===== src/rtl/alu_cmd_sequencer.sv =====
// Command front-end for the register-mapped ALU: queues {a,b,op} commands, replays
// each as three cs/addr/write register writes, then captures and returns the result.
module alu_cmd_sequencer #(
  parameter int DW      = 3,
  parameter int RW      = 4,
  parameter int RES_LAT = 1,
  parameter int DEPTH   = 2
) (
  input  logic          clk,
  input  logic          reset,
  input  logic          en,
  input  logic          cmd_valid,
  output logic          cmd_ready,
  input  logic [DW-1:0] cmd_a,
  input  logic [DW-1:0] cmd_b,
  input  logic [1:0]    cmd_op,
  output logic          cs,
  output logic          write,
  output logic [1:0]    addr,
  output logic [DW-1:0] data_a,
  output logic [DW-1:0] data_b,
  output logic [1:0]    compute,
  input  logic [RW-1:0] alu_result,
  output logic          res_valid,
  input  logic          res_ready,
  output logic [RW-1:0] res_data,
  output logic          busy
);

  localparam int AW = $clog2(DEPTH);
  localparam int CW = (RES_LAT > 1) ? $clog2(RES_LAT) : 1;
  localparam int EW = 2 * DW + 2;

  typedef enum logic [3:0] {
    IDLE, WA_SET, WA_STB, WA_GAP, WB_SET, WB_STB, WB_GAP,
    OP_SET, OP_STB, OP_GAP, WAIT, DONE
  } state_t;

  state_t        state;
  logic [EW-1:0] mem [DEPTH];
  logic [AW:0]   wptr, rptr;
  logic [CW-1:0] cnt;
  logic          empty, full, push, pop;
  logic [EW-1:0] head;

  // Extra pointer MSB distinguishes full from empty when the index bits match.
  assign empty     = (wptr == rptr);
  assign full      = (wptr[AW] != rptr[AW]) && (wptr[AW-1:0] == rptr[AW-1:0]);
  assign cmd_ready = en & ~full & ~reset;
  assign push      = cmd_valid & cmd_ready;
  assign pop       = (state == IDLE) & en & ~empty;
  assign head      = mem[rptr[AW-1:0]];
  assign busy      = (state != IDLE) | ~empty;

  always_ff @(posedge clk) begin
    if (push) mem[wptr[AW-1:0]] <= {cmd_a, cmd_b, cmd_op};
  end

  always_ff @(posedge clk) begin
    if (reset) begin
      wptr <= '0;
      rptr <= '0;
    end else begin
      if (push) wptr <= wptr + 1'b1;
      if (pop)  rptr <= rptr + 1'b1;
    end
  end

  // The DONE handshake is honoured even with en low so a stalled consumer never deadlocks.
  always_ff @(posedge clk) begin
    if (reset) begin
      state     <= IDLE;
      cs        <= 1'b0;
      write     <= 1'b0;
      addr      <= 2'b00;
      data_a    <= '0;
      data_b    <= '0;
      compute   <= 2'b00;
      cnt       <= '0;
      res_valid <= 1'b0;
      res_data  <= '0;
    end else if (state == DONE) begin
      if (res_ready) begin
        res_valid <= 1'b0;
        state     <= IDLE;
      end
    end else if (en) begin
      case (state)
        IDLE: begin
          if (!empty) begin
            {data_a, data_b, compute} <= head;
            state <= WA_SET;
            cs    <= 1'b1;
            write <= 1'b0;
            addr  <= 2'b00;
          end
        end
        WA_SET: begin
          state <= WA_STB;
          write <= 1'b1;
        end
        WA_STB: begin
          state <= WA_GAP;
          cs    <= 1'b0;
          write <= 1'b0;
        end
        WA_GAP: begin
          state <= WB_SET;
          cs    <= 1'b1;
          addr  <= 2'b01;
        end
        WB_SET: begin
          state <= WB_STB;
          write <= 1'b1;
        end
        WB_STB: begin
          state <= WB_GAP;
          cs    <= 1'b0;
          write <= 1'b0;
        end
        WB_GAP: begin
          state <= OP_SET;
          cs    <= 1'b1;
          addr  <= 2'b10;
        end
        OP_SET: begin
          state <= OP_STB;
          write <= 1'b1;
        end
        OP_STB: begin
          state <= OP_GAP;
          cs    <= 1'b0;
          write <= 1'b0;
        end
        OP_GAP: begin
          state <= WAIT;
          cnt   <= '0;
        end
        WAIT: begin
          if (cnt == CW'(RES_LAT - 1)) begin
            res_data  <= alu_result;
            res_valid <= 1'b1;
            state     <= DONE;
          end else begin
            cnt <= cnt + 1'b1;
          end
        end
        default: state <= IDLE;
      endcase
    end
  end

endmodule


===== config.mk =====
export PLATFORM = ihp-sg13g2
export DESIGN_NAME = alu_cmd_sequencer
export DESIGN_NICKNAME = d
export VERILOG_FILES = /design/src/rtl/alu_cmd_sequencer.sv
export SDC_FILE = /design/constraint.sdc
export NUM_CORES = 1
export LEC_CHECK = 0
export ABC_CLOCK_PERIOD_IN_PS = 1100
export BUFFER_PORTS_ARGS = -buffer_cell sg13g2_buf_2
export CORE_UTILIZATION = 53
export DETAILED_ROUTE_END_ITERATION = 16
export PLACE_DENSITY_LB_ADDON = 0.05
export SLEW_MARGIN = 30
export SYNTH_ARGS = -nofsm -noshare
export SYNTH_HDL_FRONTEND = slang
export SYNTH_SLANG_ARGS = --single-unit
export TNS_END_PERCENT = 100

===== constraint.sdc =====
create_clock -name clk -period 1.1 [get_ports clk]
set_input_delay 0.055 -clock clk [delete_from_list [all_inputs] [get_ports clk]]
set_output_delay 0.055 -clock clk [all_outputs]
set_load 0.05 [all_outputs]

==> results of run 1 <==
logic make-up (layout without fill, tap and decap cells):
kind of cell / count (synthesis) / in the layout / synth area share [%]
multiplexers: 27 / 27 / 12.7
buffers and inverters: 20 / 92 / 4.85
other: 1 / 41 / 0.188
AND/OR/NAND/NOR: 78 / 78 / 18.1
XOR/XNOR: 6 / 6 / 2.26
AO/OA/AOI/OAI: 38 / 38 / 9.87
flip-flops: 41 / 41 / 52.1
metal layers:
| layer | vias up | GRT usage, % |
|---|---|---|
| Metal5 | - | 0 |
| Metal4 | 0 | 0 |
| Metal3 | 9 | 10.5 |
| Metal2 | 724 | 16.0 |
| Metal1 | 943 | - |
worst register-to-register path: cells and delay by family (launching register included):
| kind | cells | stage delay (ns) |
|---|---|---|
| buffers and inverters | 2 | 0.33 |
| and+or+nand+nor | 2 | 0.21 |
| DFF | 1 | 0.19 |
| muxes | 1 | 0.18 |
per-stage QoR:
stage | util (%) | instance area (µm²)
final | 68.5 | 4840
after detailed placement | 63.6 | 4490
after CTS | 66.9 | 4730
after floorplan | - | 4150
after global routing | 68.5 | 4840
after global placement | 63.6 | 4490
report_power, final:
part           switching, mW  internal [mW]
logic                  0.344          0.302
clock network          0.345          0.319
registers             0.0715           2.29
total                  0.760           2.91
path summary, 6_finish.rpt:
| kind | from | endpoint | slack (ns) | cells after the start |
|---|---|---|---|---|
| max | rptr[0]$_SDFFE_PP0P_ | data_a[2]$_SDFFE_PP0P_ | 0.08 | 5 |
| min | cmd_b[0] | mem[1][2]$_DFFE_PP_ | 0.02 | 2 |
| max reg2reg | rptr[0]$_SDFFE_PP0P_ | data_a[2]$_SDFFE_PP0P_ | 0.08 | 5 |
| min reg2reg | data_b[1]$_SDFFE_PP0P_ | data_b[1]$_SDFFE_PP0P_ | 0.30 | 2 |
final cells by class:
type / count / area share (%)
Clock inverter: 7 / 0.787
Clock buffer: 9 / 2.70
Tie cell: 41 / 6.14
Sequential cell: 41 / 41.6
Multi-Input combinational cell: 149 / 34.4
Timing Repair Buffer: 72 / 14.0
Inverter: 4 / 0.450
registers in the layout, indices dropped and copies added, names as in the netlist:
signal / count
data_a: 3
mem: 16
rptr: 2
wptr: 2
state: 4
cs: 1
addr: 2
compute: 2
res_valid: 1
write: 1
res_data: 4
data_b: 3
placed cells by master, fill, tap and decap left out:
cell type       n
buf_2          42
tiehi          41
dfrbpq_1       39
mux2_1         27
buf_1          21
nor3_1         20
a21oi_1        19
nor2_1         15
nand2_1        11
inv_1          11
buf_4          11
nand2b_1        8
dlygate4sd3_1   7
o21ai_1         6
a22oi_1         6
and2_1          5
nor2b_1         5
a21o_1          4
xnor2_1         3
xor2_1          3
a21oi_2         2
nand3_1         2
nor4_1          2
dfrbpq_2        2
or3_1           1
nand4_1         1
nor3_2          1
nand2b_2        1
nand2_2         1
a221oi_1        1
nand3b_1        1
and3_1          1
or2_1           1
or4_1           1
and4_1          1
timing repair:
| item | in CTS | in global routing |
|---|---|---|
| endpoints found under the hold margin | 3 | 3 |
| hold buffers | 4 | 3 |
| pin swaps | 0 | 3 |
| gates resized for setup | 1 | 7 |
| setup buffers | 0 | 5 |
| endpoints found under the setup margin | 1 | 20 |
==> results.cfg, run 1 <==
[run_status]
status = complete, no violations

[grt]
grt_pass1_vias = 1729
grt_pass1_wl_um = 10200
grt_max_degree = 9
grt_overflow = 0
antenna_found_initial = 0
grt_usage_pct = 6.47

[power]
total_power_mw = 3.67
p_leak_nw = 159
power_density_nw_per_um2 = 759
ir_drop_v = 0.00589

[finish]
nets = 335
seqCellArea_um2 = 2010
fill_cells = 364
antenna_cells = 0
syn_to_final_growth_pct = 25.5
final_cells = 323
multi_input_area_um2 = 1670
drive_gt1_share_pct = 18.6

[drt]
top_layer = Metal4
wl_metal3_um = 2950
drc = 0
routed_via_density = 5.19
firstDrtPassIters = 4
final_antenna_net_count = 0
drtIter0Drc = 87
vias = 1676
wl_per_cell_um = 20.1
wl_um = 6490
metal2_length_um = 3530
wl_metal4_um = 22

[synth]
yosys.area.top_type = dfrbpq_1
yosysSeqAreaShare_pct = 52.1
ys_types = 33
postSynthCellCount = 211
ys_top_cells_by_count = dfrbpq_1 (41), mux2_1 (27), a21oi_1 (20), nor3_1 (20), nor2_1 (15)
ys_warn_count = 1
synth-seq-cells = 41
synth_ff_type = dfrbpq_1
syn_area_per_cell_um2 = 18.3
synth_area_leaders = dfrbpq_1 (52%), mux2_1 (13%), a21oi_1 (4.7%)
yosysTopAreaCellShare_pct = 52.1
yosysMostFrequentCell = dfrbpq_1
netlist_area_um2 = 3860

[setup_path]
cp.required_ns = 1.21
critPathSlowestCell = dfrbpq_1
max_stage_delay_ns = 0.19
cp-start-kind = register
worst-path-buf-inv = 2
cp_max_fo = 8
arrival_ns = 1.13
crit_type = reg2reg
crit_chain = buf_1 > buf_4 > mux2_1 > nor3_1 > nor3_1
worst_path_dominant_cell_family = buffers and inverters
crit_path_end_kind = register
crit_path_frequent_cell = nor3_1

[clock_network]
clk_latency_ns = 0.23
htree_num_levels = 3
root_buffer = buf_4
cts_made_buffers = 9
clkTransAtPathRegs_ns = 0.05
clock_path_buffers = 2
cts_num_sinks = 41
cts_tree = done

[sta]
fin_skew_ns = 0.00539
fin_crit_ns = 1.02
finalMaxSlewViolations = 0
slew_headroom_pct = 91.7
drv_fanout = 0
worst_pin_slew_ns = 0.208
finalWorstSetupSlack_ns = 0.0821
fin_tns_setup_ns = 0
max_freq_mhz = 982
rsz0062_at_grt = no
fin_crit_sh_pct = 92.5
hold_viol_final = 0
fin_hold_ws_ns = 0.0208
finalSetupViolations = 0

[place]
routabilityCongestion = 0.475
dp_slack_ns = 0.0101
dp.cells = 295
dpl.hpwl_um = 4930
port_buffers = 35

[flow_run]
max_cap_viol_count = 0

[floorplan]
pin_count = 36
dieArea_um2 = 14500
fp-row-count = 22
die_h_um = 120
initial_core_util_pct = 54.6
tapCellCount = 0
die_x_um = 120
core_area_um2 = 7070

[worst_hold_path]
hold_path.class = in2reg
Note: power is estimated with default switching activity, not from simulation.
==> run 2: changes to the inputs <==
- ABC_AREA: default -> 1
- ABC_CLOCK_PERIOD_IN_PS: 1100 -> 1000
- clock period: 1.1 -> 1 ns (I/O delays scaled with it)
==> run 2 against run 1 <==
Sequential power grew 8.9%. Via count rose by 15%. Count of clock-buffer cells in the layout is the same. First-iteration DRC count down 6.9%. Synthesized area fell by 2.8%. Synthesized cell count up 19%. The run now ends with setup timing unresolved. Power up 15%. Critical path depth rose by 7. Global-route usage grew 0.78 points. Flip-flop and latch count unchanged. Critical path type unchanged. Largest cell class unchanged. Final cell count is 22% higher.
==> results.cfg, run 2 <==
[synth]
postSynthCellCount = 251
yosysSeqAreaShare_pct = 53.6
yosysMostFrequentCell = nor2_1
netlist_area_um2 = 3750
ys_warn_count = 1
yosys.area.top_type = dfrbpq_1
synth_area_leaders = dfrbpq_1 (54%), nor2_1 (8.3%), a21oi_1 (7.5%)
synth_ff_type = dfrbpq_1
yosysTopAreaCellShare_pct = 53.6
ys_types = 23
synth-seq-cells = 41
syn_area_per_cell_um2 = 14.9
ys_top_cells_by_count = nor2_1 (43), dfrbpq_1 (41), nand2_1 (38)

[sta]
rsz0062_at_grt = yes
fin_crit_sh_pct = 106
worst_pin_slew_ns = 0.188
fin_tns_setup_ns = -0.697
finalWorstSetupSlack_ns = -0.0649
drv_fanout = 0
finalMaxSlewViolations = 0
fin_skew_ns = 0.00453
max_freq_mhz = 939
finalSetupViolations = 28
fin_crit_ns = 1.06
fin_hold_ws_ns = 0.0237
hold_viol_final = 0
slew_headroom_pct = 92.5

[setup_path]
cp.depth = 12
r2r_cells = 12
max_stage_delay_ns = 0.20
r2r-start = state[1]$_SDFFE_PP0P_
cp.required_ns = 1.11
crit_type = reg2reg
crit_path_end_kind = register
r2r_setup_slack_ns = -0.06
crit_path_frequent_cell = nand2_2
worst-path-buf-inv = 5
worst_path_dominant_cell_family = buffers and inverters
cp-start-kind = register
worstReg2RegEnd = data_b[2]$_SDFFE_PP0P_
arrival_ns = 1.18
critPathSlowestCell = dfrbpq_2
crit_chain = buf_1 > nand2_2 > inv_2 > nand2_2 > nand2_2 > inv_2 > nand3_1 > buf_4 > buf_8 > nor2_2 > a21oi_2 > nor2_2
cp_max_fo = 5

[finish]
drive_gt1_share_pct = 32.7
nets = 407
syn_to_final_growth_pct = 42.9
antenna_cells = 0
fill_cells = 260
layout_common_cells = tiehi (41), buf_2 (38), buf_1 (35), dfrbpq_1 (33), inv_1 (31)
largest_reg_flops = 16
layout_commonest_cell = tiehi

[drt]
firstDrtPassIters = 4
wl_metal4_um = 222
routed_via_density = 4.88
drc = 0
metal2_length_um = 4120
final_antenna_net_count = 0
wl_metal3_um = 3020
vias = 1927
wl_um = 7370
wl_per_cell_um = 18.7
drtIter0Drc = 81

[grt]
grt_usage_pct = 7.25
grt_overflow = 0
grt_pass1_vias = 1982
grt_max_degree = 9
grt_pass1_wl_um = 11400
antenna_found_initial = 0

[run_status]
status = complete, but fails checks
violations = setup timing

[power]
total_power_mw = 4.22
power_density_nw_per_um2 = 788
ir_drop_v = 0.0144
p_leak_nw = 123

[floorplan]
core_area_um2 = 6630
tapCellCount = 0
die_h_um = 119
pin_count = 36
fp-row-count = 21
die_x_um = 119
dieArea_um2 = 14200
initial_core_util_pct = 56.6

[worst_hold_path]
hold_path.class = in2reg
whs_path_depth = 3
min_to = res_data[0]$_SDFFE_PP0P_
hold_start = alu_result[0]

[clock_network]
htree_num_levels = 3
clk_latency_ns = 0.23
clkTransAtPathRegs_ns = 0.04
root_buffer = buf_4
cts_tree = done
clock_path_buffers = 2
cts_num_sinks = 41
cts_made_buffers = 9

[place]
dpl.hpwl_um = 4930
port_buffers = 35
routabilityCongestion = 0.485

[flow_run]
max_cap_viol_count = 0
==> run 2: changes by cell type after synthesis, moves of 6 or more <==
cell | previous run | this run
nand2_1 | 11 | 38
mux2_1 | 27 | 0
nand2b_1 | 9 | 0
inv_1 | 4 | 29
nor2_1 | 15 | 43
nor3_1 | 20 | 2
nand2_2 | 1 | 8
a21oi_1 | 20 | 31
a22oi_1 | 6 | 0
o21ai_1 | 6 | 25
==> run 2: worst max path at each step <==
stage	slack (ns)	from	end
6_report	-0.06	state[1]$_SDFFE_PP0P_	data_b[2]$_SDFFE_PP0P_
2_1_floorplan	-0.13	wptr[0]$_SDFFE_PP0P_	mem[1][2]$_DFFE_PP_
3_3_place_gp	-0.02	state[3]$_SDFFE_PP0P_	data_a[1]$_SDFFE_PP0P_
3_5_place_dp	-0.04	state[1]$_SDFFE_PP0P_	res_data[1]$_SDFFE_PP0P_
4_1_cts	-0.03	rptr[0]$_SDFFE_PP0P_	busy
5_1_grt	-0.16	state[0]$_SDFFE_PP0P_	rptr[1]$_SDFFE_PP0P_
==> run 2: kinds of logic (layout without fill, tap and decap cells) <==
group / count (synthesis) / in the layout / synth area share [%]
AOI/OAI and AO/OA: 58 / 58 / 14.3
other: 1 / 41 / 0.194
buffers and inverters: 41 / 145 / 7.79
and+or+nand+nor: 104 / 104 / 21.8
xor gates and xnor gates: 6 / 6 / 2.32
DFF: 41 / 41 / 53.6
==> run 2: timing repair <==
action | 4_1_cts | 5_1_grt
gates resized for setup | 33 | 37
pin swaps | 10 | 14
endpoints found under the setup margin | 22 | 42
hold endpoints to repair | 20 | 0
hold buffers | 10 | 0
setup buffers | 12 | 8
==> run 2: report_power, final <==
group          internal (mW)  switching (mW)
clock network          0.351           0.391
registers               2.50          0.0728
logic                  0.382           0.527
==> run 2: per-layer routing <==
| layer | vias up | part of all wire [%] | track usage (%) |
|---|---|---|---|
| Metal5 | - | 0 | 0 |
| Metal4 | 0 | 3.0 | 0.269 |
| Metal3 | 33 | 41 | 11.0 |
| Metal2 | 826 | 56 | 18.7 |
| Metal1 | 1068 | - | - |
==> run 2: worst register-to-register path, stage by stage (launching register included) <==
cell	delay, ns
dfrbpq_2	0.20
buf_1	0.08
nand2_2	0.05
inv_2	0.04
nand2_2	0.04
nand2_2	0.05
inv_2	0.03
nand3_1	0.11
buf_4	0.13
buf_8	0.09
nor2_2	0.05
a21oi_2	0.04
nor2_2	0.05
==> run 2: final cells by class <==
cell class / count / area [µm²] / share of cell area [%]
sequential: 41 / 2020 / 37.8
multi-input combinational: 168 / 1600 / 29.8
timing repair buffer: 97 / 1070 / 20.0
tie: 41 / 298 / 5.55
inverter: 32 / 196 / 3.66
clock buffer: 9 / 131 / 2.44
clock inverter: 7 / 38.1 / 0.711
==> run 2: stage by stage <==
step	instance area (µm²)	setup WS, ns	utilization, %	instances
3_5_place_dp	4560	-0.0406	68.8	353
2_1_floorplan	4050	-0.130	-	291
6_report	5360	-0.0649	80.8	395
4_1_cts	5140	-0.0257	77.5	391
5_1_grt	5360	-0.159	80.8	395
3_3_place_gp	4560	-0.0176	68.8	353
==> run 3: changes to the inputs <==
- PLACE_DENSITY: default -> 0.77
- PLACE_DENSITY_LB_ADDON: 0.05 -> default
==> run 3 against run 2 <==
The run still ends with setup timing unresolved. Count of clock-buffer cells in the layout stayed put. Sequential share of layout area is 0.55 points lower. Hold slack better by 0.012 ns. Design area is 1.5% higher. Setup slack worse by 0.062 ns. Critical path type unchanged. Critical endpoint is now rptr[1]$_SDFFE_PP0P_. Largest cell class unchanged.
==> results.cfg, run 3 (synthesis gave the netlist of run 2 again) <==
[finish]
nets = 410
drive_gt1_share_pct = 36.4
largest_reg_flops = 16
fill_cells = 252
layout_common_cells = buf_2 (42), tiehi (41), buf_1 (37), dfrbpq_1 (33), nand2_2 (31)
syn_to_final_growth_pct = 45.0
antenna_cells = 0
layout_commonest_cell = buf_2
final_cells = 398
fin_area_um2 = 5440

[drt]
firstDrtPassIters = 4
wl_um = 8000
wl_metal3_um = 2970
wl_metal4_um = 279
wl_per_cell_um = 20.1
drtIter0Drc = 116
vias = 2026
final_antenna_net_count = 0
metal2_length_um = 4750
drc = 0
routed_via_density = 5.09

[clock_network]
root_buffer = buf_4
cts_tree = done
clock_path_buffers = 2
clk_latency_ns = 0.22
htree_num_levels = 3
cts_made_buffers = 9
clkTransAtPathRegs_ns = 0.05
cts_num_sinks = 41

[floorplan]
pin_count = 36
dieArea_um2 = 14200
die_h_um = 119
core_area_um2 = 6630
tapCellCount = 0
die_x_um = 119
initial_core_util_pct = 56.6
fp-row-count = 21

[sta]
max_freq_mhz = 888
fin_skew_ns = 0.00824
drv_fanout = 0
worst_pin_slew_ns = 0.195
finalWorstSetupSlack_ns = -0.126
fin_crit_ns = 1.13
fin_tns_setup_ns = -1.42
finalMaxSlewViolations = 0
hold_viol_final = 0
rsz0062_at_grt = yes
finalSetupViolations = 30
fin_crit_sh_pct = 113
slew_headroom_pct = 92.2

[power]
swShare_pct = 24.2
switchingPower_mw = 1.03
seqPwrFrac_pct = 60.3
total_power_mw = 4.26
p_int_mw = 3.23
ir_drop_v = 0.0106
clkPwrFrac_pct = 17.6
p_leak_nw = 117
power_density_nw_per_um2 = 784
comb_power_share_pct = 22.1

[setup_path]
cp-start-kind = register
cp.required_ns = 1.10
critical_path.endpoint = rptr[1]$_SDFFE_PP0P_
crit_type = reg2reg
arrival_ns = 1.23
worstReg2RegEnd = rptr[1]$_SDFFE_PP0P_
crit_path_end_kind = register
cp_max_fo = 4
critical_path.startpoint = state[0]$_SDFFE_PP0P_
r2r-start = state[0]$_SDFFE_PP0P_
r2r_setup_slack_ns = -0.13
r2r_cells = 12

[grt]
grt_max_degree = 9
grt_usage_pct = 6.77
grt_pass1_wl_um = 10600
grt_overflow = 0
grt_pass1_vias = 1881
antenna_found_initial = 0

[place]
routabilityCongestion = 0.473
port_buffers = 35
dp_slack_ns = -0.0355
place_area_um2 = 4580
dp.cells = 354
dpl.hpwl_um = 4910

[run_status]
status = complete, but fails checks
violations = setup timing

[flow_run]
max_cap_viol_count = 0

[worst_hold_path]
hold_path.class = in2reg
## run 3: cell count changes in the layout (fill, tap and decap cells not counted), sizes merged
| cell | change |
|---|---|
| buf | +4 |
| dlygate4sd3 | -1 |
## run 3: cell type report
| cell class | instances | area, µm² | share of cell area (%) |
|---|---|---|---|
| sequential | 41 | 2020 | 37.2 |
| timing repair buffer | 100 | 1100 | 20.2 |
| clock buffer | 9 | 131 | 2.40 |
| inverter | 32 | 198 | 3.64 |
| clock inverter | 7 | 38.1 | 0.701 |
| multi-input combinational | 168 | 1650 | 30.4 |
| tie | 41 | 298 | 5.47 |
## run 3: critical path, cell delays in order (launching register included)
cell	delay (ns)
dfrbpq_2	0.22
inv_4	0.03
nand2_2	0.06
inv_2	0.05
nand2_2	0.07
inv_2	0.04
nand3_1	0.11
buf_1	0.09
buf_2	0.08
buf_8	0.08
nor2_2	0.07
a21oi_2	0.05
nor2_2	0.06
## run 3: how the worst min path moves through the flow
stage	to	start	cells after the start
global placement	res_valid$_SDFFE_PP0P_	res_ready	2
global route	res_data[0]$_SDFFE_PP0P_	alu_result[0]	3
CTS	res_data[0]$_SDFFE_PP0P_	alu_result[0]	3
detailed placement	res_valid$_SDFFE_PP0P_	res_ready	2
finish	res_data[0]$_SDFFE_PP0P_	alu_result[0]	3
floorplan	res_valid$_SDFFE_PP0P_	res_ready	1
## run 3: per-stage QoR
stage          util (%)  hold slack, ns
6_report           82.0          0.0354
3_5_place_dp       69.2           0.220
5_1_grt            82.0          0.0214
4_1_cts            75.3          0.0267
2_1_floorplan         -           0.136
3_3_place_gp       69.2           0.220
## run 3: power groups by stage
stage | clock network [mW] | registers (mW) | logic [mW]
5_1_grt | 0.829 | 2.58 | 1.03
2_1_floorplan | 0 | 2.65 | 0.418
3_3_place_gp | 0 | 2.59 | 0.699
4_1_cts | 0.750 | 2.57 | 0.761
6_report | 0.749 | 2.57 | 0.943
3_5_place_dp | 0 | 2.59 | 0.709
## run 3: routing by layer
metal   GRT usage, %  part of all wire [%]  up-vias
Metal5             0                     0        -
Metal4             0                   3.5        0
Metal3          9.99                    37       41
Metal2          18.1                    59      907
Metal1             -                     -     1078
## run 3: what timing repair did
| item | 4_1_cts | 5_1_grt |
|---|---|---|
| hold endpoints to repair | 14 | 0 |
| cloned | 0 | 0 |
| pin swaps | 5 | 23 |
| hold buffers | 9 | 0 |
| setup endpoints to repair | 19 | 38 |
| resized for setup | 16 | 70 |
| setup buffers | 6 | 16 |
